Note: the PDK is modified. The flow below ran on ASAP7 with modified .lib files, in which the cells' delays, pin capacitances and power were randomly rescaled. The results are therefore not those of the original ASAP7. The other PDK files (.lef, .gds, wire RC) are unchanged.

--- src/rtl/mem_arb_pkg.sv ---
// -----------------------------------------------------------------------------
// mem_arb_pkg
// Shared types and constants for the three-requester memory port arbiter.
//   arb_state_t  : IDLE / BUSY / DONE controller states
//   REQ_*        : requester indices (PTW, data load/store, instruction fetch)
//   OWNER_NONE   : owner value reported when no transaction is in flight
//   PADDR_W/XLEN : physical address and data widths
//   pick_winner  : arbitration rule (PTW first, then round-robin data/fetch)
// -----------------------------------------------------------------------------
package mem_arb_pkg;

    typedef enum logic [1:0] {
        IDLE = 2'd0,
        BUSY = 2'd1,
        DONE = 2'd2
    } arb_state_t;

    localparam int         NUM_REQ    = 3;
    localparam int         REQ_PTW    = 0;
    localparam int         REQ_DATA   = 1;
    localparam int         REQ_FETCH  = 2;
    localparam logic [1:0] OWNER_NONE = 2'd3;
    localparam int         PADDR_W    = 56;
    localparam int         XLEN       = 64;

    // PTW always wins. Data and fetch only compete with each other; when both
    // request, rr_fetch selects which one is currently favoured.
    function automatic logic [1:0] pick_winner(input logic [2:0] req_vec,
                                               input logic       rr_fetch);
        logic [1:0] w;
        w = OWNER_NONE;
        if (req_vec[REQ_PTW]) begin
            w = 2'(REQ_PTW);
        end else if (req_vec[REQ_DATA] && (!req_vec[REQ_FETCH] || !rr_fetch)) begin
            w = 2'(REQ_DATA);
        end else if (req_vec[REQ_FETCH]) begin
            w = 2'(REQ_FETCH);
        end
        return w;
    endfunction

endpackage

--- src/rtl/mem_arb_watchdog.sv ---
// -----------------------------------------------------------------------------
// mem_arb_watchdog
// Counts cycles spent waiting for a memory response and flags expiry.
// Only built when the arbiter is compiled with ARB_TIMEOUT_EN.
//   phi2    in  clock
//   rst     in  synchronous active-high reset
//   clear   in  restart the count (asserted on the cycle a grant is made)
//   run     in  count enable (high while the arbiter is in BUSY)
//   expired out high during the TIMEOUT_CYCLES-th consecutive run cycle
// -----------------------------------------------------------------------------
module mem_arb_watchdog #(
    parameter int TIMEOUT_CYCLES = 64
) (
    input  logic phi2,
    input  logic rst,
    input  logic clear,
    input  logic run,
    output logic expired
);

    localparam logic [7:0] LAST_COUNT = 8'(TIMEOUT_CYCLES - 1);

    logic [7:0] count_reg;

    // count_reg is 0 in the first BUSY cycle, so expiry lands exactly on the
    // TIMEOUT_CYCLES-th BUSY cycle.
    assign expired = run && (count_reg == LAST_COUNT);

    always_ff @(posedge phi2) begin
        if (rst || clear) begin
            count_reg <= 8'd0;
        end else if (run && !expired) begin
            count_reg <= count_reg + 8'd1;
        end
    end

endmodule

--- src/rtl/mem_port_arbiter.sv ---
// -----------------------------------------------------------------------------
// mem_port_arbiter
// Arbitrates one memory port between the page-table walker, the data
// load/store unit and the instruction fetch unit. One transaction at a time:
// IDLE (arbitrate + latch) -> BUSY (strobe memory) -> DONE (ack pulse).
//
// Optional feature: define ARB_TIMEOUT_EN to build a BUSY watchdog that ends a
// stuck transaction after TIMEOUT_CYCLES with ack+err and rdata=0. Without it,
// BUSY waits for mem_ready indefinitely and err is constant zero.
//
// Ports:
//   phi2          in   clock, all state on rising edge
//   rst           in   synchronous active-high reset
//   req[2:0]      in   requests: bit0 PTW, bit1 data, bit2 fetch
//   req_we[2:0]   in   per-requester write enable
//   req_addr[3]   in   per-requester physical address (56b)
//   req_wdata[3]  in   per-requester write data (64b)
//   ack[2:0]      out  one-hot completion pulse to the owner
//   err[2:0]      out  one-hot timeout pulse, coincident with ack
//   rdata         out  read data, valid in the ack cycle
//   owner         out  current owner index, 3 when idle
//   mem_read_rq   out  memory read strobe
//   mem_write_rq  out  memory write strobe
//   mem_addr      out  latched address
//   mem_wdata     out  latched write data
//   mem_rdata     in   memory read data
//   mem_ready     in   memory completion, qualifies mem_rdata
// -----------------------------------------------------------------------------
module mem_port_arbiter
    import mem_arb_pkg::*;
#(
    parameter int TIMEOUT_CYCLES = 64
) (
    input  logic               phi2,
    input  logic               rst,
    input  logic [2:0]         req,
    input  logic [2:0]         req_we,
    input  logic [PADDR_W-1:0] req_addr [NUM_REQ],
    input  logic [XLEN-1:0]    req_wdata [NUM_REQ],
    output logic [2:0]         ack,
    output logic [2:0]         err,
    output logic [XLEN-1:0]    rdata,
    output logic [1:0]         owner,
    output logic               mem_read_rq,
    output logic               mem_write_rq,
    output logic [PADDR_W-1:0] mem_addr,
    output logic [XLEN-1:0]    mem_wdata,
    input  logic [XLEN-1:0]    mem_rdata,
    input  logic               mem_ready
);

    arb_state_t         state_reg;
    logic [1:0]         owner_reg;
    logic               rr_fetch_reg;   // 0 favours data, 1 favours fetch
    logic [2:0]         ack_reg;
    logic [XLEN-1:0]    rdata_reg;
    logic               rd_rq_reg;
    logic               wr_rq_reg;
    logic [PADDR_W-1:0] addr_reg;
    logic [XLEN-1:0]    wdata_reg;

    logic [1:0]         winner;
    logic               grant;
    logic               timeout_hit;
    logic [2:0]         owner_onehot;

    assign winner = pick_winner(req, rr_fetch_reg);
    assign grant  = (state_reg == IDLE) && (req != 3'b000);

    genvar gi;
    generate
        for (gi = 0; gi < NUM_REQ; gi++) begin : g_owner_dec
            assign owner_onehot[gi] = (owner_reg == 2'(gi));
        end
    endgenerate

    // Out-of-range watchdog limits leave this named block empty; kept so the
    // limit is visibly tied to the build even when the watchdog is absent.
    generate
        if (TIMEOUT_CYCLES < 2 || TIMEOUT_CYCLES > 255) begin : g_timeout_out_of_range
        end
    endgenerate

`ifdef ARB_TIMEOUT_EN
    logic [2:0] err_reg;

    mem_arb_watchdog #(
        .TIMEOUT_CYCLES (TIMEOUT_CYCLES)
    ) u_watchdog (
        .phi2    (phi2),
        .rst     (rst),
        .clear   (grant),
        .run     (state_reg == BUSY),
        .expired (timeout_hit)
    );

    // mem_ready wins over a simultaneous expiry, matching the FSM below.
    always_ff @(posedge phi2) begin
        if (rst) begin
            err_reg <= 3'b000;
        end else if ((state_reg == BUSY) && !mem_ready && timeout_hit) begin
            err_reg <= owner_onehot;
        end else begin
            err_reg <= 3'b000;
        end
    end

    assign err = err_reg;
`else
    assign timeout_hit = 1'b0;
    assign err         = 3'b000;
`endif

    always_ff @(posedge phi2) begin
        if (rst) begin
            state_reg    <= IDLE;
            owner_reg    <= OWNER_NONE;
            rr_fetch_reg <= 1'b0;
            ack_reg      <= 3'b000;
            rdata_reg    <= '0;
            rd_rq_reg    <= 1'b0;
            wr_rq_reg    <= 1'b0;
            addr_reg     <= '0;
            wdata_reg    <= '0;
        end else begin
            ack_reg <= 3'b000;
            case (state_reg)
                IDLE: begin
                    if (grant) begin
                        owner_reg <= winner;
                        addr_reg  <= req_addr[winner];
                        wdata_reg <= req_wdata[winner];
                        rd_rq_reg <= !req_we[winner];
                        wr_rq_reg <= req_we[winner];
                        // PTW grants leave the data/fetch fairness untouched.
                        if (winner != 2'(REQ_PTW)) begin
                            rr_fetch_reg <= !rr_fetch_reg;
                        end
                        state_reg <= BUSY;
                    end
                end
                BUSY: begin
                    if (mem_ready) begin
                        rdata_reg <= mem_rdata;
                        rd_rq_reg <= 1'b0;
                        wr_rq_reg <= 1'b0;
                        ack_reg   <= owner_onehot;
                        state_reg <= DONE;
                    end else if (timeout_hit) begin
                        rdata_reg <= '0;
                        rd_rq_reg <= 1'b0;
                        wr_rq_reg <= 1'b0;
                        ack_reg   <= owner_onehot;
                        state_reg <= DONE;
                    end
                end
                DONE: begin
                    owner_reg <= OWNER_NONE;
                    state_reg <= IDLE;
                end
                default: begin
                    owner_reg <= OWNER_NONE;
                    rd_rq_reg <= 1'b0;
                    wr_rq_reg <= 1'b0;
                    state_reg <= IDLE;
                end
            endcase
        end
    end

    assign ack          = ack_reg;
    assign rdata        = rdata_reg;
    assign owner        = owner_reg;
    assign mem_read_rq  = rd_rq_reg;
    assign mem_write_rq = wr_rq_reg;
    assign mem_addr     = addr_reg;
    assign mem_wdata    = wdata_reg;

endmodule

--- config.mk ---
export PLATFORM = asap7
export DESIGN_NAME = mem_port_arbiter
export DESIGN_NICKNAME = d
export VERILOG_FILES = /design/src/rtl/mem_arb_pkg.sv /design/src/rtl/mem_arb_watchdog.sv /design/src/rtl/mem_port_arbiter.sv
export SDC_FILE = /design/constraint.sdc
export NUM_CORES = 1
export LEC_CHECK = 0
export BUFFER_PORTS_ARGS = -buffer_cell BUFx2_ASAP7_75t_R
export CORE_MARGIN = 1
export CORE_UTILIZATION = 35
export CORNER = TC
export CTS_CLUSTER_SIZE = 24
export DETAILED_ROUTE_END_ITERATION = 7
export GPL_ROUTABILITY_DRIVEN = 0
export PLACE_DENSITY = 0.66
export SYNTH_ARGS = -nofsm -noshare
export SYNTH_HDL_FRONTEND = slang
export SYNTH_SLANG_ARGS = --single-unit
export TC_NLDM_LIB_FILES = /design/modified/asap7sc7p5t_AO_RVT_TT_nldm_211120.lib /design/modified/asap7sc7p5t_INVBUF_RVT_TT_nldm_220122.lib /design/modified/asap7sc7p5t_OA_RVT_TT_nldm_211120.lib /design/modified/asap7sc7p5t_SIMPLE_RVT_TT_nldm_211120.lib /design/modified/asap7sc7p5t_SEQ_RVT_TT_nldm_220123.lib
--- constraint.sdc ---
# times in ps, capacitances in fF
create_clock -name phi2 -period 300 [get_ports phi2]
set_clock_uncertainty 5 [all_clocks]
set_input_delay 30 -clock phi2 [delete_from_list [all_inputs] [get_ports phi2]]
set_output_delay 30 -clock phi2 [all_outputs]
set_load 10 [all_outputs]
--- asap7_excerpts/config.mk ---
# Some lines of asap7/config.mk
# A value set with ?= is a default, which the design's own settings replace.
export DONT_USE_CELLS          = *x1p*_ASAP7* *xp*_ASAP7*
export DONT_USE_CELLS          += SDF* ICG*
export MIN_ROUTING_LAYER       ?= M2
export MIN_CLK_ROUTING_LAYER   ?= M4
export MAX_ROUTING_LAYER       ?= M7
--- asap7_excerpts/tech.lef ---
# Some lines of asap7/lef/asap7_tech_1x_201209.lef
LAYER M1
  TYPE ROUTING ;
  DIRECTION VERTICAL ;
  PITCH 0.036 ;
  WIDTH 0.018 ;
END M1
LAYER M2
  TYPE ROUTING ;
  DIRECTION HORIZONTAL ;
  WIDTH 0.018 ;
  PITCH 0.045 0.036 ;
END M2
LAYER M3
  TYPE ROUTING ;
  DIRECTION VERTICAL ;
  PITCH 0.036 ;
  WIDTH 0.018 ;
END M3
LAYER M4
  TYPE ROUTING ;
  DIRECTION HORIZONTAL ;
  PITCH 0.048 ;
  WIDTH 0.024 ;
END M4
LAYER M5
  TYPE ROUTING ;
  DIRECTION VERTICAL ;
  PITCH 0.048 ;
  WIDTH 0.024 ;
END M5
LAYER M6
  TYPE ROUTING ;
  DIRECTION HORIZONTAL ;
  PITCH 0.064 ;
  WIDTH 0.032 ;
END M6
LAYER M7
  TYPE ROUTING ;
  DIRECTION VERTICAL ;
  PITCH 0.064 ;
  WIDTH 0.032 ;
  TYPE ROUTING ;
  DIRECTION VERTICAL ;
END M7
# Some lines of asap7/lef/asap7sc7p5t_28_R_1x_220121a.lef
SITE asap7sc7p5t
  CLASS CORE ;
  SIZE 0.054 BY 0.270 ;
END asap7sc7p5t
--- asap7_excerpts/setRC.tcl ---
# Some lines of asap7/setRC.tcl
# kohm/um and fF/um, for estimates until the routed wires are extracted.
set_layer_rc -layer M2 -resistance 4.62311E-02 -capacitance 1.84542E-01
set_layer_rc -layer M3 -resistance 3.63251E-02 -capacitance 1.53955E-01
set_layer_rc -layer M4 -resistance 2.03083E-02 -capacitance 1.89434E-01
set_layer_rc -layer M5 -resistance 1.93005E-02 -capacitance 1.71593E-01
set_layer_rc -layer M6 -resistance 1.18619E-02 -capacitance 1.76146E-01
set_layer_rc -layer M7 -resistance 1.25311E-02 -capacitance 1.47030E-01
set_wire_rc -signal -resistance 3.23151E-02 -capacitance 1.73323E-01
set_wire_rc -clock -resistance 5.13971E-02 -capacitance 1.44549E-01
--- asap7_excerpts/modified/cells.lib ---
/* modified .lib: these are not the original PDK's values */
/* An excerpt, not the whole library; the values are the modified ones that the flow read. Cells:
   for some kinds of gate, the type with the most instances after synthesis of run 1. Some cells of
   the worst setup path after layout of run 1 are included. Delay tables are given for some arcs of
   that path, cut to the rows and columns near its slews and loads. The other tables are samples,
   cut to their first index points. All files have the units and conditions of the first. Everything
   else is left out. */
/* /design/modified/asap7sc7p5t_AO_RVT_TT_nldm_211120.lib (modified) */
library (asap7sc7p5t_AO_RVT_TT_nldm_211120) {
  delay_model : table_lookup;
  capacitive_load_unit (1,ff);
  leakage_power_unit : "1pW";
  time_unit : "1ps";
  voltage_unit : "1V";
  nom_voltage : 0.7;
  lu_table_template (delay_template_7x7_x1) {
    variable_1 : input_net_transition;
    variable_2 : total_output_net_capacitance;
  }
  cell (AO32x1_ASAP7_75t_R) {
    area : 0.11664;
    leakage_power () {
      value : 92.7794;
    }
    pin (Y) {
      direction : output;
      function : "(A1 * A2 * A3) + (B1 * B2)";
      timing () {
        related_pin : "A1";
        timing_sense : positive_unate;
        timing_type : combinational;
        cell_rise (delay_template_7x7_x1) {
          index_1 ("5, 10, 20");
          index_2 ("0.72, 1.44");
          values ( \
            "34.6403, 40.3856", \
            "36.6648, 42.494", \
            "41.4676, 47.2814" \
          );
        }
      }
    }
    pin (A1) {
      direction : input;
      capacitance : 0.437087;
      rise_capacitance : 0.433705;
      fall_capacitance : 0.437087;
    }
    pin (A2) {
      direction : input;
      capacitance : 0.362679;
      rise_capacitance : 0.362679;
      fall_capacitance : 0.359468;
    }
    pin (A3) {
      direction : input;
      capacitance : 0.404834;
      rise_capacitance : 0.404834;
      fall_capacitance : 0.401114;
    }
    pin (B1) {
      direction : input;
      capacitance : 0.385454;
      rise_capacitance : 0.385454;
      fall_capacitance : 0.385442;
    }
    pin (B2) {
      direction : input;
      capacitance : 0.348986;
      rise_capacitance : 0.348986;
      fall_capacitance : 0.344062;
    }
  }
}
/* /design/modified/asap7sc7p5t_INVBUF_RVT_TT_nldm_220122.lib (modified) */
library (asap7sc7p5t_INVBUF_RVT_TT_nldm_211120) {
  lu_table_template (delay_template_7x7_x1) {
    variable_1 : input_net_transition;
    variable_2 : total_output_net_capacitance;
  }
  power_lut_template (power_template_7x7_x1) {
    variable_1 : input_transition_time;
    variable_2 : total_output_net_capacitance;
  }
  cell (BUFx2_ASAP7_75t_R) {
    area : 0.0729;
    leakage_power () {
      value : 126.876;
    }
    pin (Y) {
      direction : output;
      function : "A";
      internal_power () {
        related_pin : "A";
        rise_power (power_template_7x7_x1) {
          index_1 ("5, 10, 20");
          index_2 ("1.44, 2.88");
          values ( \
            "0.175531, 0.183925", \
            "0.171849, 0.179547", \
            "0.164187, 0.1691" \
          );
        }
      }
    }
    pin (A) {
      direction : input;
      capacitance : 0.566336;
      rise_capacitance : 0.566336;
      fall_capacitance : 0.566284;
    }
  }
  cell (BUFx3_ASAP7_75t_R) {
    area : 0.08748;
    pin (Y) {
      direction : output;
      function : "A";
      timing () {
        related_pin : "A";
        timing_sense : positive_unate;
        timing_type : combinational;
        cell_rise (delay_template_7x7_x1) {
          index_1 ("20, 40");
          index_2 ("1.44, 2.88");
          values ( \
            "22.2352, 24.82", \
            "27.9335, 30.5952" \
          );
        }
      }
    }
    pin (A) {
      direction : input;
      capacitance : 0.667365;
      rise_capacitance : 0.667365;
      fall_capacitance : 0.66734;
    }
  }
  cell (INVx1_ASAP7_75t_R) {
    area : 0.04374;
    leakage_power () {
      value : 27.6258;
    }
    pin (Y) {
      direction : output;
      function : "!A";
      timing () {
        related_pin : "A";
        timing_sense : negative_unate;
        timing_type : combinational;
        cell_fall (delay_template_7x7_x1) {
          index_1 ("10, 20");
          index_2 ("0.72, 1.44");
          values ( \
            "8.71571, 11.4803", \
            "11.4199, 15.113" \
          );
        }
      }
    }
    pin (A) {
      direction : input;
      capacitance : 0.700519;
      rise_capacitance : 0.700519;
      fall_capacitance : 0.700201;
    }
  }
}
/* /design/modified/asap7sc7p5t_OA_RVT_TT_nldm_211120.lib (modified) */
library (asap7sc7p5t_OA_RVT_TT_nldm_211120) {
  lu_table_template (delay_template_7x7_x1) {
    variable_1 : input_net_transition;
    variable_2 : total_output_net_capacitance;
  }
  power_lut_template (power_template_7x7_x1) {
    variable_1 : input_transition_time;
    variable_2 : total_output_net_capacitance;
  }
  cell (OA211x2_ASAP7_75t_R) {
    area : 0.11664;
    pin (Y) {
      direction : output;
      function : "(A1 * B * C) + (A2 * B * C)";
      timing () {
        related_pin : "A2";
        timing_sense : positive_unate;
        timing_type : combinational;
        cell_fall (delay_template_7x7_x1) {
          index_1 ("80, 160, 320");
          index_2 ("1.44, 2.88");
          values ( \
            "84.2047, 90.6911", \
            "108.241, 115.258", \
            "142.823, 150.358" \
          );
        }
      }
    }
    pin (A1) {
      direction : input;
      capacitance : 0.473449;
      rise_capacitance : 0.468629;
      fall_capacitance : 0.473449;
    }
    pin (A2) {
      direction : input;
      capacitance : 0.501401;
      rise_capacitance : 0.501151;
      fall_capacitance : 0.501401;
    }
    pin (B) {
      direction : input;
      capacitance : 0.381998;
      rise_capacitance : 0.381998;
      fall_capacitance : 0.375923;
    }
    pin (C) {
      direction : input;
      capacitance : 0.39232;
      rise_capacitance : 0.39232;
      fall_capacitance : 0.38398;
    }
  }
  cell (OA31x2_ASAP7_75t_R) {
    area : 0.2187;
    leakage_power () {
      value : 99.3834;
    }
    pin (Y) {
      direction : output;
      function : "(A1 * B1) + (A2 * B1) + (A3 * B1)";
      internal_power () {
        related_pin : "B1";
        when : "(!A1 * !A2 * A3)";
        rise_power (power_template_7x7_x1) {
          index_1 ("5, 10, 20");
          index_2 ("1.44, 2.88, 5.76");
          values ( \
            "0.285397, 0.296053, 0.309512", \
            "0.281398, 0.292336, 0.305701", \
            "0.274122, 0.283158, 0.295218" \
          );
        }
      }
    }
    pin (A1) {
      direction : input;
      capacitance : 0.855303;
      rise_capacitance : 0.839596;
      fall_capacitance : 0.855303;
    }
    pin (A2) {
      direction : input;
      capacitance : 0.859727;
      rise_capacitance : 0.845594;
      fall_capacitance : 0.859727;
    }
    pin (A3) {
      direction : input;
      capacitance : 1.03173;
      rise_capacitance : 1.03173;
      fall_capacitance : 1.0303;
    }
    pin (B1) {
      direction : input;
      capacitance : 0.486746;
      rise_capacitance : 0.486746;
      fall_capacitance : 0.479228;
    }
  }
}
/* /design/modified/asap7sc7p5t_SIMPLE_RVT_TT_nldm_211120.lib (modified) */
library (asap7sc7p5t_SIMPLE_RVT_TT_nldm_211120) {
  lu_table_template (delay_template_7x7_x1) {
    variable_1 : input_net_transition;
    variable_2 : total_output_net_capacitance;
  }
  cell (AND2x2_ASAP7_75t_R) {
    area : 0.08748;
    leakage_power () {
      value : 115.335;
    }
    pin (Y) {
      direction : output;
      function : "(A * B)";
      timing () {
        related_pin : "A";
        timing_sense : positive_unate;
        timing_type : combinational;
        cell_rise (delay_template_7x7_x1) {
          index_1 ("5, 10");
          index_2 ("1.44, 2.88");
          values ( \
            "19.8178, 23.4722", \
            "21.0531, 24.6965" \
          );
        }
      }
    }
    pin (A) {
      direction : input;
      capacitance : 0.376994;
      rise_capacitance : 0.376994;
      fall_capacitance : 0.36668;
    }
    pin (B) {
      direction : input;
      capacitance : 0.410531;
      rise_capacitance : 0.410299;
      fall_capacitance : 0.410531;
    }
  }
  cell (NAND2x1_ASAP7_75t_R) {
    area : 0.08748;
    leakage_power () {
      value : 51.0919;
    }
    pin (Y) {
      direction : output;
      function : "(!A) + (!B)";
      timing () {
        related_pin : "A";
        timing_sense : negative_unate;
        timing_type : combinational;
        cell_rise (delay_template_7x7_x1) {
          index_1 ("5, 10, 20");
          index_2 ("0.72, 1.44, 2.88");
          values ( \
            "10.0658, 12.9411, 18.5491", \
            "11.7297, 14.6994, 20.2887", \
            "15.2782, 18.1919, 23.8505" \
          );
        }
      }
    }
    pin (A) {
      direction : input;
      capacitance : 1.0892;
      rise_capacitance : 1.0892;
      fall_capacitance : 1.04937;
    }
    pin (B) {
      direction : input;
      capacitance : 1.08936;
      rise_capacitance : 1.08773;
      fall_capacitance : 1.08936;
    }
  }
  cell (NOR2x1_ASAP7_75t_R) {
    area : 0.08748;
    leakage_power () {
      value : 43.4933;
    }
    pin (Y) {
      direction : output;
      function : "(!A * !B)";
      timing () {
        related_pin : "A";
        timing_sense : negative_unate;
        timing_type : combinational;
        cell_rise (delay_template_7x7_x1) {
          index_1 ("5, 10");
          index_2 ("0.72, 1.44, 2.88");
          values ( \
            "14.2441, 18.55, 27.0328", \
            "16.5517, 20.8917, 29.4186" \
          );
        }
      }
    }
    pin (A) {
      direction : input;
      capacitance : 0.991346;
      rise_capacitance : 0.954106;
      fall_capacitance : 0.991346;
    }
    pin (B) {
      direction : input;
      capacitance : 1.00701;
      rise_capacitance : 1.00701;
      fall_capacitance : 1.00456;
    }
  }
  cell (OR3x1_ASAP7_75t_R) {
    area : 0.08748;
    leakage_power () {
      value : 50.3811;
    }
    pin (Y) {
      direction : output;
      function : "(A) + (B) + (C)";
      timing () {
        related_pin : "A";
        timing_sense : positive_unate;
        timing_type : combinational;
        cell_fall (delay_template_7x7_x1) {
          index_1 ("5, 10, 20");
          index_2 ("2.88, 5.76");
          values ( \
            "30.6939, 39.6338", \
            "31.583, 40.5455", \
            "34.0663, 43.0352" \
          );
        }
      }
    }
    pin (A) {
      direction : input;
      capacitance : 0.567849;
      rise_capacitance : 0.567849;
      fall_capacitance : 0.565836;
    }
    pin (B) {
      direction : input;
      capacitance : 0.53094;
      rise_capacitance : 0.520073;
      fall_capacitance : 0.53094;
    }
    pin (C) {
      direction : input;
      capacitance : 0.531214;
      rise_capacitance : 0.519334;
      fall_capacitance : 0.531214;
    }
  }
  cell (TIELOx1_ASAP7_75t_R) {
    area : 0.04374;
    leakage_power () {
      value : 0.778127;
    }
    pin (L) {
      direction : output;
      function : "0";
    }
  }
  cell (XOR2x2_ASAP7_75t_R) {
    area : 0.16038;
    leakage_power () {
      value : 212.973;
    }
    pin (Y) {
      direction : output;
      function : "(A * !B) + (!A * B)";
      timing () {
        related_pin : "A";
        timing_sense : positive_unate;
        timing_type : combinational;
        when : "!B";
        cell_rise (delay_template_7x7_x1) {
          index_1 ("5, 10");
          index_2 ("1.44, 2.88, 5.76");
          values ( \
            "32.0283, 37.4601, 46.7694", \
            "33.7055, 39.1337, 48.4428" \
          );
        }
      }
    }
    pin (A) {
      direction : input;
      capacitance : 0.819545;
      rise_capacitance : 0.746841;
      fall_capacitance : 0.819545;
    }
    pin (B) {
      direction : input;
      capacitance : 0.865108;
      rise_capacitance : 0.865108;
      fall_capacitance : 0.85826;
    }
  }
}
/* /design/modified/asap7sc7p5t_SEQ_RVT_TT_nldm_220123.lib (modified) */
library (asap7sc7p5t_SEQ_RVT_TT_nldm_220123) {
  lu_table_template (delay_template_7x7) {
    variable_1 : input_net_transition;
    variable_2 : total_output_net_capacitance;
  }
  power_lut_template (passive_power_template_7x1) {
    variable_1 : input_transition_time;
  }
  cell (DFFHQNx1_ASAP7_75t_R) {
    area : 0.2916;
    leakage_power () {
      value : 110.274;
    }
    pin (QN) {
      direction : output;
      function : "IQN";
      timing () {
        related_pin : "CLK";
        timing_sense : non_unate;
        timing_type : rising_edge;
        cell_rise (delay_template_7x7) {
          index_1 ("10, 20");
          index_2 ("1.44, 2.88");
          values ( \
            "54.5595, 62.6564", \
            "57.8844, 65.9803" \
          );
        }
      }
    }
    pin (CLK) {
      direction : input;
      capacitance : 0.375041;
      rise_capacitance : 0.374829;
      fall_capacitance : 0.375041;
      internal_power () {
        when : "(!D * !QN)";
        fall_power (passive_power_template_7x1) {
          index_1 ("5, 10");
          values ( \
            "0.522192, 0.519069" \
          );
        }
      }
    }
    pin (D) {
      direction : input;
      capacitance : 0.441469;
      rise_capacitance : 0.441469;
      fall_capacitance : 0.439008;
    }
    ff (IQN,IQNN) {
      clocked_on : "CLK";
      next_state : "!D";
    }
  }
}
Results with the modified .lib:
# The excerpt's cells in the synthesized netlist of run 1

Cells by type:

| library cell     | number | total area (µm²) |
|---|---|---|
| BUFx2            | 223    | 16.257 |
| INVx1            | 197    | 8.617 |
| DFFHQNx1         | 194    | 56.570 |
| OR3x1            | 121    | 10.585 |
| OA31x2           | 120    | 26.244 |
| AO32x1           | 118    | 13.764 |
| OA211x2          | 69     | 8.048 |
| NAND2x1          | 67     | 5.861 |
| AND2x2           | 5      | 0.437 |
| BUFx3            | 2      | 0.175 |
| NOR2x1           | 2      | 0.175 |
| XOR2x2           | 1      | 0.160 |
| TIELOx1          | 1      | 0.044 |
| other types (16) | 156    | 15.265 |
| total            | 1,276  | 162.202 |

# Cell delays on the worst setup path of the routed design of run 1

Loads are pin plus wire capacitance. Wire resistance can move a delay away from a plain table lookup.

Kind: register to register
Launch clock arrival: 97.3 ps

Arcs:

| library cell | pins      | edge in and out | input wire delay (ps) | input slew (ps) | fanout | output load (fF) | arc delay (ps) | arrival at the output (ps) |
|---|---|---|---|---|---|---|---|---|
| DFFHQNx1     | CLK to QN | rise to rise    | 0.0                   | 16.5            | 3      | 2.54             | 62.8           | 160.1 |
| BUFx3        | A to Y    | rise to rise    | 0.2                   | 35.4            | 3      | 1.86             | 27.3           | 187.6 |
| INVx1        | A to Y    | rise to fall    | 0.1                   | 11.8            | 2      | 1.21             | 11.2           | 198.8 |
| OR3x1        | A to Y    | fall to fall    | 0.1                   | 12.8            | 4      | 4.43             | 36.8           | 235.7 |
| BUFx6f       | A to Y    | fall to fall    | 0.4                   | 33.5            | 47     | 42.97            | 43.0           | 279.1 |
| OA211x2      | A2 to Y   | fall to fall    | 19.2                  | 88.4            | 1      | 0.62             | 83.0           | 381.3 |

Arrival time: 381.3 ps
Data required time: 374.9 ps
Path slack: -6.4 ps

Results with the modified .lib:
==> results of run 1 <==
[critical path, delay by kind of cell (launching register included)]
family	cells	cell delay (ps)
compound gates	1	83
buf+inv	3	82
flops	1	63
simple gates	1	37
[timing repair]
action	CTS	global route
resized for setup	0	25
endpoints found under the setup margin	0	75
hold buffers	268	5
endpoints found under the hold margin	191	5
setup buffers	0	3
[worst max path at each step]
stage / from / to / slack, ps / cells after the start
after floorplan: rr_fetch_reg / mem_wdata[10] / -8 / 5
after global placement: req[2] / mem_wdata[53] / -8 / 7
after detailed placement: req[2] / mem_addr[31] / -12 / 7
after CTS: state_reg[1] / mem_wdata[50] / 1 / 5
after global routing: rr_fetch_reg / mem_wdata[40] / -5 / 6
final: state_reg[1] / rdata[41] / -6 / 5
[area by class of cell]
cell class | count | area (um^2) | share of cell area (%)
clock buffer | 18 | 5.38 | 2.32
clock inverter | 14 | 2.03 | 0.874
timing repair buffer | 959 | 75.0 | 32.4
tie | 3 | 0.131 | 0.0566
sequential | 194 | 56.6 | 24.4
inverter | 197 | 8.66 | 3.73
multi-input combinational | 652 | 79.5 | 34.3
tap | 158 | 4.61 | 1.99
[kinds of logic after synthesis]
logic type,synth area share (%)
other,0.0270
DFF,34.9
AOI/OAI and AO/OA,31.2
xor gates and xnor gates,0.0989
buffers and inverters,16.1
and+or+nand+nor,17.8
[stage by stage]
stage / TNS (ps) / power, mW / instance area [um^2]
after floorplan: -816 / 1.61 / 163
after global placement: -334 / 1.80 / 202
after detailed placement: -562 / 1.81 / 202
after CTS: 0 / 2.61 / 229
after global routing: -57.5 / 2.68 / 232
final: -29.5 / 2.61 / 232
[per-layer routing]
layer	global-route usage [%]	vias to the layer above	share of wire, %
M1	-	5794	-
M2	23.2	7790	33
M3	21.3	1247	45
M4	5.92	428	13
M5	5.74	0	8.5
M6	0	0	0
M7	0	-	0
[Yosys cell counts, types with 2 or more instances]
master    count  area [um^2]
OR3x1       121         10.6
INVx1       197         8.62
AOI21x1       2        0.233
BUFx6f        7         1.02
BUFx2       223         16.3
OAI21x1       3        0.350
OA221x2       2        0.467
OAI22x1       2        0.292
OR2x2       120         10.5
AO21x1        4        0.350
AND2x2        5        0.437
AND2x4        2        0.292
BUFx3         2        0.175
NOR2x1        2        0.175
AO32x1      118         13.8
DFFHQNx1    194         56.6
OA211x2      69         8.05
OA21x2        2        0.204
OA31x2      120         26.2
NAND2x1      67         5.86
AND4x1        2        0.204
AND3x1        5        0.437
[power groups by stage]
stage / logic [mW] / clock network [mW] / registers [mW]
detailed placement: 0.947 / 0 / 0.861
global placement: 0.944 / 0 / 0.860
global route: 1.06 / 0.782 / 0.841
CTS: 1.01 / 0.757 / 0.839
finish: 1.03 / 0.748 / 0.838
floorplan: 0.753 / 0 / 0.858
==> flow_summary.yaml, run 1 <==
outcome:
  outcome: "finished with violations"
  violations: "negative setup slack"
critical_path:
  cp.arrival_ps: 381
  worstSetupEndpointType: "register"
  crit_slowest_cell: "OA211x2"
  worstPathMaxFanout: 47
  critPathKind: "reg2reg"
  r2r_setup_slack_ps: -6
  required_ps: 375
  cp_cell_sequence: "BUFx3 > INVx1 > OR3x1 > BUFx6f > OA211x2"
  critPathMaxStageDelay_ps: 83
  setup.worst_path.start_class: "register"
  r2r_end: "rdata[41]"
  r2r_start: "state_reg[1]"
  rr_worst_depth: 5
cts:
  cts_root_buf: "BUFx8"
  clockBufferDepth: 2
  htree_levels: 4
  cts_buffers: 17
  clk_latency_ps: 97
  clkTransAtPathRegs_ps: 17
  cts.sinks: 194
  cts_tree: "done"
logic_synthesis:
  yosysSeqAreaShare_pct: 34.9
  yosysUniqueCellTypes: 29
  syn_avg_cell_area_um2: 0.127
  syn_inst: 1276
  synth-seq-cells: 194
  async_reset_ff_share_pct: 0
  synth_area_um2: 162
  synth_flop_cell: "DFFHQNx1"
  yosys_warnings: 1
drt:
  via_per_inst: 6.95
  ant_nets: 0
  vias: 15259
  post_drt_wl_per_cell_um: 2.45
  drcViolationCount: 0
  first_pass_iters: 4
  routed_wl_mm: 5.38
  wl_m4_um: 705
  dr_wl_m3_mm: 2.42
  wirelength_m2_mm: 1.80
  first_iter_violations: 231
worst_hold_path:
  min_to: "mem_wdata[26]"
  min_path_cells: 3
  holdCritStartpoint: "req_wdata[90]"
  hold_class: "in2reg"
cells_and_area:
  antenna_cells: 0
  layout_commonest_cell: "BUFx2"
  final_cell_count_no_fill: 2195
  nNetsFinal: 2457
  final_cell_mix: "894 x BUFx2, 195 x INVx1, 194 x DFFHQNx1, 121 x OR3x1"
  fill_cells: 2138
  area.growth.synth_to_final_pct: 43.0
  drive_above_1_share_pct: 64.8
  final_util_pct: 50.6
floorplanning:
  floorplan.initialDensity_pct: 35.4
  core_um2: 458
  fp-row-count: 79
  die_x_um: 23.5
  top_level_ports: 627
  die_h_um: 23.5
  die_area_um2: 554
power_and_ir_drop:
  switching_share_pct: 35.6
  p_comb_share_pct: 39.3
  p_seq_share_pct: 32.1
  leakage_nw: 143
  power.internal_mw: 1.68
  p_sw_mw: 0.929
  p_clk_share_pct: 28.6
  power_density_nw_per_um2: 11300
  max-vdd-ir-drop_uv: 6980
global_route:
  grt_pass1_wl_mm: 7.92
  first_global_vias: 14594
  grt_remaining_overflow: 0
  grt_start_max_net_pins: 54
  grt_usage_pct: 11.4
timing:
  min_period_ps: 306
  worst_slack_ps: -6.44
  rsz0062_at_grt: "true"
  hold_violations: 0
  max-slew-margin-rel_pct: 67.4
  fmax_ghz: 3.26
  drv_slew: 0
  setup_violations: 11
  period_share_pct: 102
  tightestPinTransition_ps: 104
  hold_ws_ps: 4.58
placed_design:
  io_buffers: 623
  dp_cells: 1884
  dp_hpwl_mm: 3.99
  post-place-ws_ps: -11.9
run:
  max-cap-violations: 0
Note: power is estimated with default switching activity, not from simulation.
==> inputs of run 2 (changes only) <==
--- a/config.mk
+++ b/config.mk
@@ -12,7 +12,7 @@
 export CTS_CLUSTER_SIZE = 24
 export DETAILED_ROUTE_END_ITERATION = 7
 export GPL_ROUTABILITY_DRIVEN = 0
-export PLACE_DENSITY = 0.66
+export PLACE_DENSITY = 0.68
 export SYNTH_ARGS = -nofsm -noshare
 export SYNTH_HDL_FRONTEND = slang
 export SYNTH_SLANG_ARGS = --single-unit
Results with the modified .lib:
==> flow_summary.yaml, run 2 (synthesized netlist as in run 1, its figures left out) <==
floorplanning:
  floorplan.initialDensity_pct: 35.4
  die_h_um: 23.5
  die_x_um: 23.5
  fp-row-count: 79
  top_level_ports: 627
  die_area_um2: 554
  core_um2: 458
critical_path:
  worstSetupEndpointType: "register"
  setup.worst_path.start_class: "register"
  critPathMaxStageDelay_ps: 86
  critPathKind: "reg2reg"
  required_ps: 373
  crit_slowest_cell: "OA211x2"
  cp.arrival_ps: 371
  worstPathMaxFanout: 53
  cp_cell_sequence: "INVx1 > OR3x1 > BUFx6f > OA211x2"
timing:
  max-slew-margin-rel_pct: 38.0
  tightestPinTransition_ps: 198
  min_period_ps: 298
  fmax_ghz: 3.36
  worst_slack_ps: 2.35
  period_share_pct: 99.2
  drv_slew: 0
  setup_violations: 0
  rsz0062_at_grt: "true"
  hold_ws_ps: 2.82
  hold_violations: 0
global_route:
  grt_pass1_wl_mm: 7.90
  grt_usage_pct: 11.3
  first_global_vias: 14803
  grt_start_max_net_pins: 73
  grt_remaining_overflow: 0
cells_and_area:
  layout_commonest_cell: "BUFx2"
  drive_above_1_share_pct: 65.6
  fill_cells: 2026
  antenna_cells: 0
  final_cell_mix: "952 x BUFx2, 196 x INVx1, 194 x DFFHQNx1, 121 x OR3x1"
  final_util_pct: 51.2
  area.growth.synth_to_final_pct: 44.6
  nNetsFinal: 2511
drt:
  via_per_inst: 6.93
  wirelength_m2_mm: 1.73
  first_pass_iters: 4
  post_drt_wl_per_cell_um: 2.42
  first_iter_violations: 382
  dr_wl_m3_mm: 2.49
  ant_nets: 0
  routed_wl_mm: 5.43
  drcViolationCount: 0
  vias: 15574
  wl_m4_um: 777
cts:
  cts_root_buf: "BUFx8"
  cts_tree: "done"
  cts.sinks: 194
  clkTransAtPathRegs_ps: 16
  clk_latency_ps: 90
  htree_levels: 4
  cts_buffers: 17
  clockBufferDepth: 2
run:
  max-cap-violations: 0
placed_design:
  io_buffers: 623
  dp_hpwl_mm: 3.94
  post-place-ws_ps: -13.6
power_and_ir_drop:
  leakage_nw: 145
  power_density_nw_per_um2: 11200
  finalPower_mw: 2.63
  max-vdd-ir-drop_uv: 7840
worst_hold_path:
  hold_class: "in2reg"
outcome:
  outcome: "finished clean"
-- run 2: metal layers --
layer / global-route usage [%] / vias to the layer above / part of all wire, %
M1: - / 5900 / -
M2: 22.6 / 7874 / 32
M3: 21.4 / 1372 / 46
M4: 6.22 / 424 / 14
M5: 5.59 / 2 / 7.9
M6: 0 / 2 / 0
M7: 0 / - / 0
-- run 2: path summary, 6_finish.rpt --
kind | startpoint | end | slack [ps] | depth (start not counted)
worst max-delay path | state_reg[1] | rdata[17] | 2 | 4
worst max register to register | state_reg[1] | rdata[17] | 2 | 4
worst min-delay path | req_wdata[13] | mem_wdata[13] | 3 | 4
worst min register to register | owner[1] | ack[0] | 51 | 1
-- run 2: power breakdown --
| part | internal, mW | total (mW) | switching, mW |
|---|---|---|---|
| sequential | 0.805 | 0.839 | 0.0343 |
| clock | 0.443 | 0.750 | 0.307 |
| combinational | 0.474 | 1.04 | 0.563 |
| total | 1.72 | 2.63 | 0.904 |
-- run 2: layout make-up --
cell class / instances / area [um^2] / area share (%)
clock buffer: 19 / 5.95 / 2.54
clock inverter: 11 / 0.889 / 0.379
inverter: 197 / 8.66 / 3.69
multi-input combinational: 652 / 79.5 / 33.9
sequential: 194 / 56.6 / 24.1
tap: 158 / 4.61 / 1.96
tie: 3 / 0.131 / 0.0559
timing repair buffer: 1013 / 78.3 / 33.4
-- run 2: worst max-delay path, delay by kind of cell, from the launching register on --
family          cells  cell delay [ps]
simple gates        1               38
buf+inv             2               67
flops               1               68
compound gates      1               86
-- run 2: repair_timing --
item / 4_1_cts / 5_1_grt
hold endpoints to repair: 192 / 49
endpoints found under the setup margin: 11 / 89
setup buffers: 0 / 5
cloned: 0 / 1
resized for setup: 1 / 6
hold buffers: 280 / 50
pin swaps: 1 / 6
-- run 2: metrics by stage --
stage	TNS (ps)	area, um^2	std cells
finish	0	235	2247
global route	-0.742	235	2247
CTS	-1.26	230	2191
detailed placement	-611	203	1881
global placement	-564	203	1881
floorplan	-816	163	1278
==> inputs of run 3 (changes only) <==
--- a/config.mk
+++ b/config.mk
@@ -12,7 +12,7 @@
 export CTS_CLUSTER_SIZE = 24
 export DETAILED_ROUTE_END_ITERATION = 7
 export GPL_ROUTABILITY_DRIVEN = 0
-export PLACE_DENSITY = 0.68
+export PLACE_DENSITY_LB_ADDON = 0.3
 export SYNTH_ARGS = -nofsm -noshare
 export SYNTH_HDL_FRONTEND = slang
 export SYNTH_SLANG_ARGS = --single-unit
==> constraint.sdc (replaced) <==
# times in ps, capacitances in fF
create_clock -name phi2 -period 320 [get_ports phi2]
set_clock_uncertainty 5 [all_clocks]
set_input_delay 32 -clock phi2 [delete_from_list [all_inputs] [get_ports phi2]]
set_output_delay 32 -clock phi2 [all_outputs]
set_load 10 [all_outputs]
Results with the modified .lib:
==> flow_summary.yaml, run 3 (synthesized netlist as in run 1, its figures left out) <==
cts:
  htree_levels: 4
  cts.sinks: 194
  clockBufferDepth: 2
  cts_root_buf: "BUFx8"
  cts_buffers: 17
  cts_tree: "done"
  clk_latency_ps: 103
  clkTransAtPathRegs_ps: 16
timing:
  max-slew-margin-rel_pct: 56.3
  fmax_ghz: 3.18
  drv_slew: 0
  tightestPinTransition_ps: 140
  period_share_pct: 98.2
  rsz0062_at_grt: "true"
  hold_violations: 0
  min_period_ps: 314
  hold_ws_ps: 2.78
  setup_violations: 0
global_route:
  first_global_vias: 14309
  grt_usage_pct: 11.3
  grt_start_max_net_pins: 71
  grt_pass1_wl_mm: 7.84
  grt_remaining_overflow: 0
drt:
  routed_wl_mm: 5.37
  ant_nets: 0
  post_drt_wl_per_cell_um: 2.47
  vias: 14998
  first_pass_iters: 4
  first_iter_violations: 315
  drcViolationCount: 0
  via_per_inst: 6.88
floorplanning:
  floorplan.initialDensity_pct: 35.4
  die_x_um: 23.5
  fp-row-count: 79
  core_um2: 458
  die_area_um2: 554
  die_h_um: 23.5
  top_level_ports: 627
run:
  max-cap-violations: 0
cells_and_area:
  nNetsFinal: 2441
  multi_input_area_um2: 79.5
  fill_cells: 2215
  final_util_pct: 49.8
  area.growth.synth_to_final_pct: 40.7
  drive_above_1_share_pct: 64.5
  seq_area_um2: 56.6
  final_cell_mix: "898 x BUFx2, 195 x INVx1, 194 x DFFHQNx1, 121 x OR3x1"
  layout_commonest_cell: "BUFx2"
  fin_area_um2: 228
  antenna_cells: 0
placed_design:
  placed_area_um2: 200
  dp_hpwl_mm: 3.95
  io_buffers: 623
power_and_ir_drop:
  p_seq_share_pct: 32.0
  power.internal_mw: 1.60
  max-vdd-ir-drop_uv: 7470
  switching_share_pct: 34.9
  leakage_nw: 137
  power_density_nw_per_um2: 10800
  p_comb_share_pct: 38.2
  p_clk_share_pct: 29.8
  p_sw_mw: 0.856
critical_path:
  critPathMaxStageDelay_ps: 57
  cp_num_buf_inv: 3
  cp_cell_sequence: "BUFx3 > OA21x2 > BUFx6f > BUFx3 > OR3x1 > AO32x1"
  critPathKind: "reg2reg"
  crit_slowest_cell: "DFFHQNx1"
  setup.worst_path.start_class: "register"
  required_ps: 394
  cp_top_family: "compound AO/OA/AOI/OAI gates"
  worstSetupEndpointType: "register"
  worstPathMaxFanout: 12
  cp.arrival_ps: 388
  crit_top_cell: "BUFx3"
worst_hold_path:
  hold_class: "in2reg"
outcome:
  outcome: "finished clean"
run 3: changes by cell type in the layout (fill, tap and decap cells not counted), sizes merged:
cell | before | now
CKINVDC | 0 | 2
INV | 208 | 207
BUF | 1032 | 963
run 3: path summary, 6_finish.rpt:
kind,startpoint,endpoint,slack (ps),depth (start not counted)
worst min-delay path,req[0],owner[1],3,3
worst max register to register,rr_fetch_reg,mem_addr[8],6,6
worst min register to register,owner[1],ack[0],54,1
worst max-delay path,rr_fetch_reg,mem_addr[8],6,6
run 3: area by class of cell:
cell class | count | share of cell area (%)
Inverter | 197 | 3.80
Timing Repair Buffer | 943 | 31.1
Tie cell | 3 | 0.0575
Multi-Input combinational cell | 652 | 34.9
Sequential cell | 194 | 24.8
Clock inverter | 12 | 0.690
Clock buffer | 20 | 2.64
Tap cell | 158 | 2.02
run 3: power by group through the flow:
stage	registers (mW)	clock network [mW]	logic, mW
3_5_place_dp	0.807	0	0.876
6_report	0.786	0.730	0.937
4_1_cts	0.786	0.739	0.931
5_1_grt	0.788	0.766	0.968
3_3_place_gp	0.806	0	0.873
2_1_floorplan	0.805	0	0.703
run 3: tightest hold or removal path, stage by stage:
cell     delay, ps
BUFx8           28
OA21x2          45
OAI21x1         14
run 3: metrics by stage:
stage | power, mW | TNS (ps) | std cells | setup slack [ps]
global route | 2.52 | -7.17 | 2179 | -2.14
detailed placement | 1.68 | 0 | 1870 | 2.36
global placement | 1.68 | 0 | 1870 | 3.89
floorplan | 1.51 | 0 | 1278 | 1.31
finish | 2.45 | 0 | 2179 | 5.91
CTS | 2.46 | 0 | 2145 | 19.8
run 3: routing by layer:
metal | up-vias | wire length, um | global-route usage (%)
M5 | 2 | 428 | 5.51
M6 | 0 | 0 | 0
M4 | 380 | 825 | 6.93
M2 | 7569 | 1800 | 23.2
M3 | 1285 | 2320 | 20.3
M1 | 5762 | - | -
M7 | - | 0 | 0
run 3: repair_timing:
action | 4_1_cts | 5_1_grt
resized for setup | 0 | 2
setup endpoints to repair | 0 | 101
hold buffers | 243 | 32
hold endpoints to repair | 192 | 32
setup buffers | 0 | 2
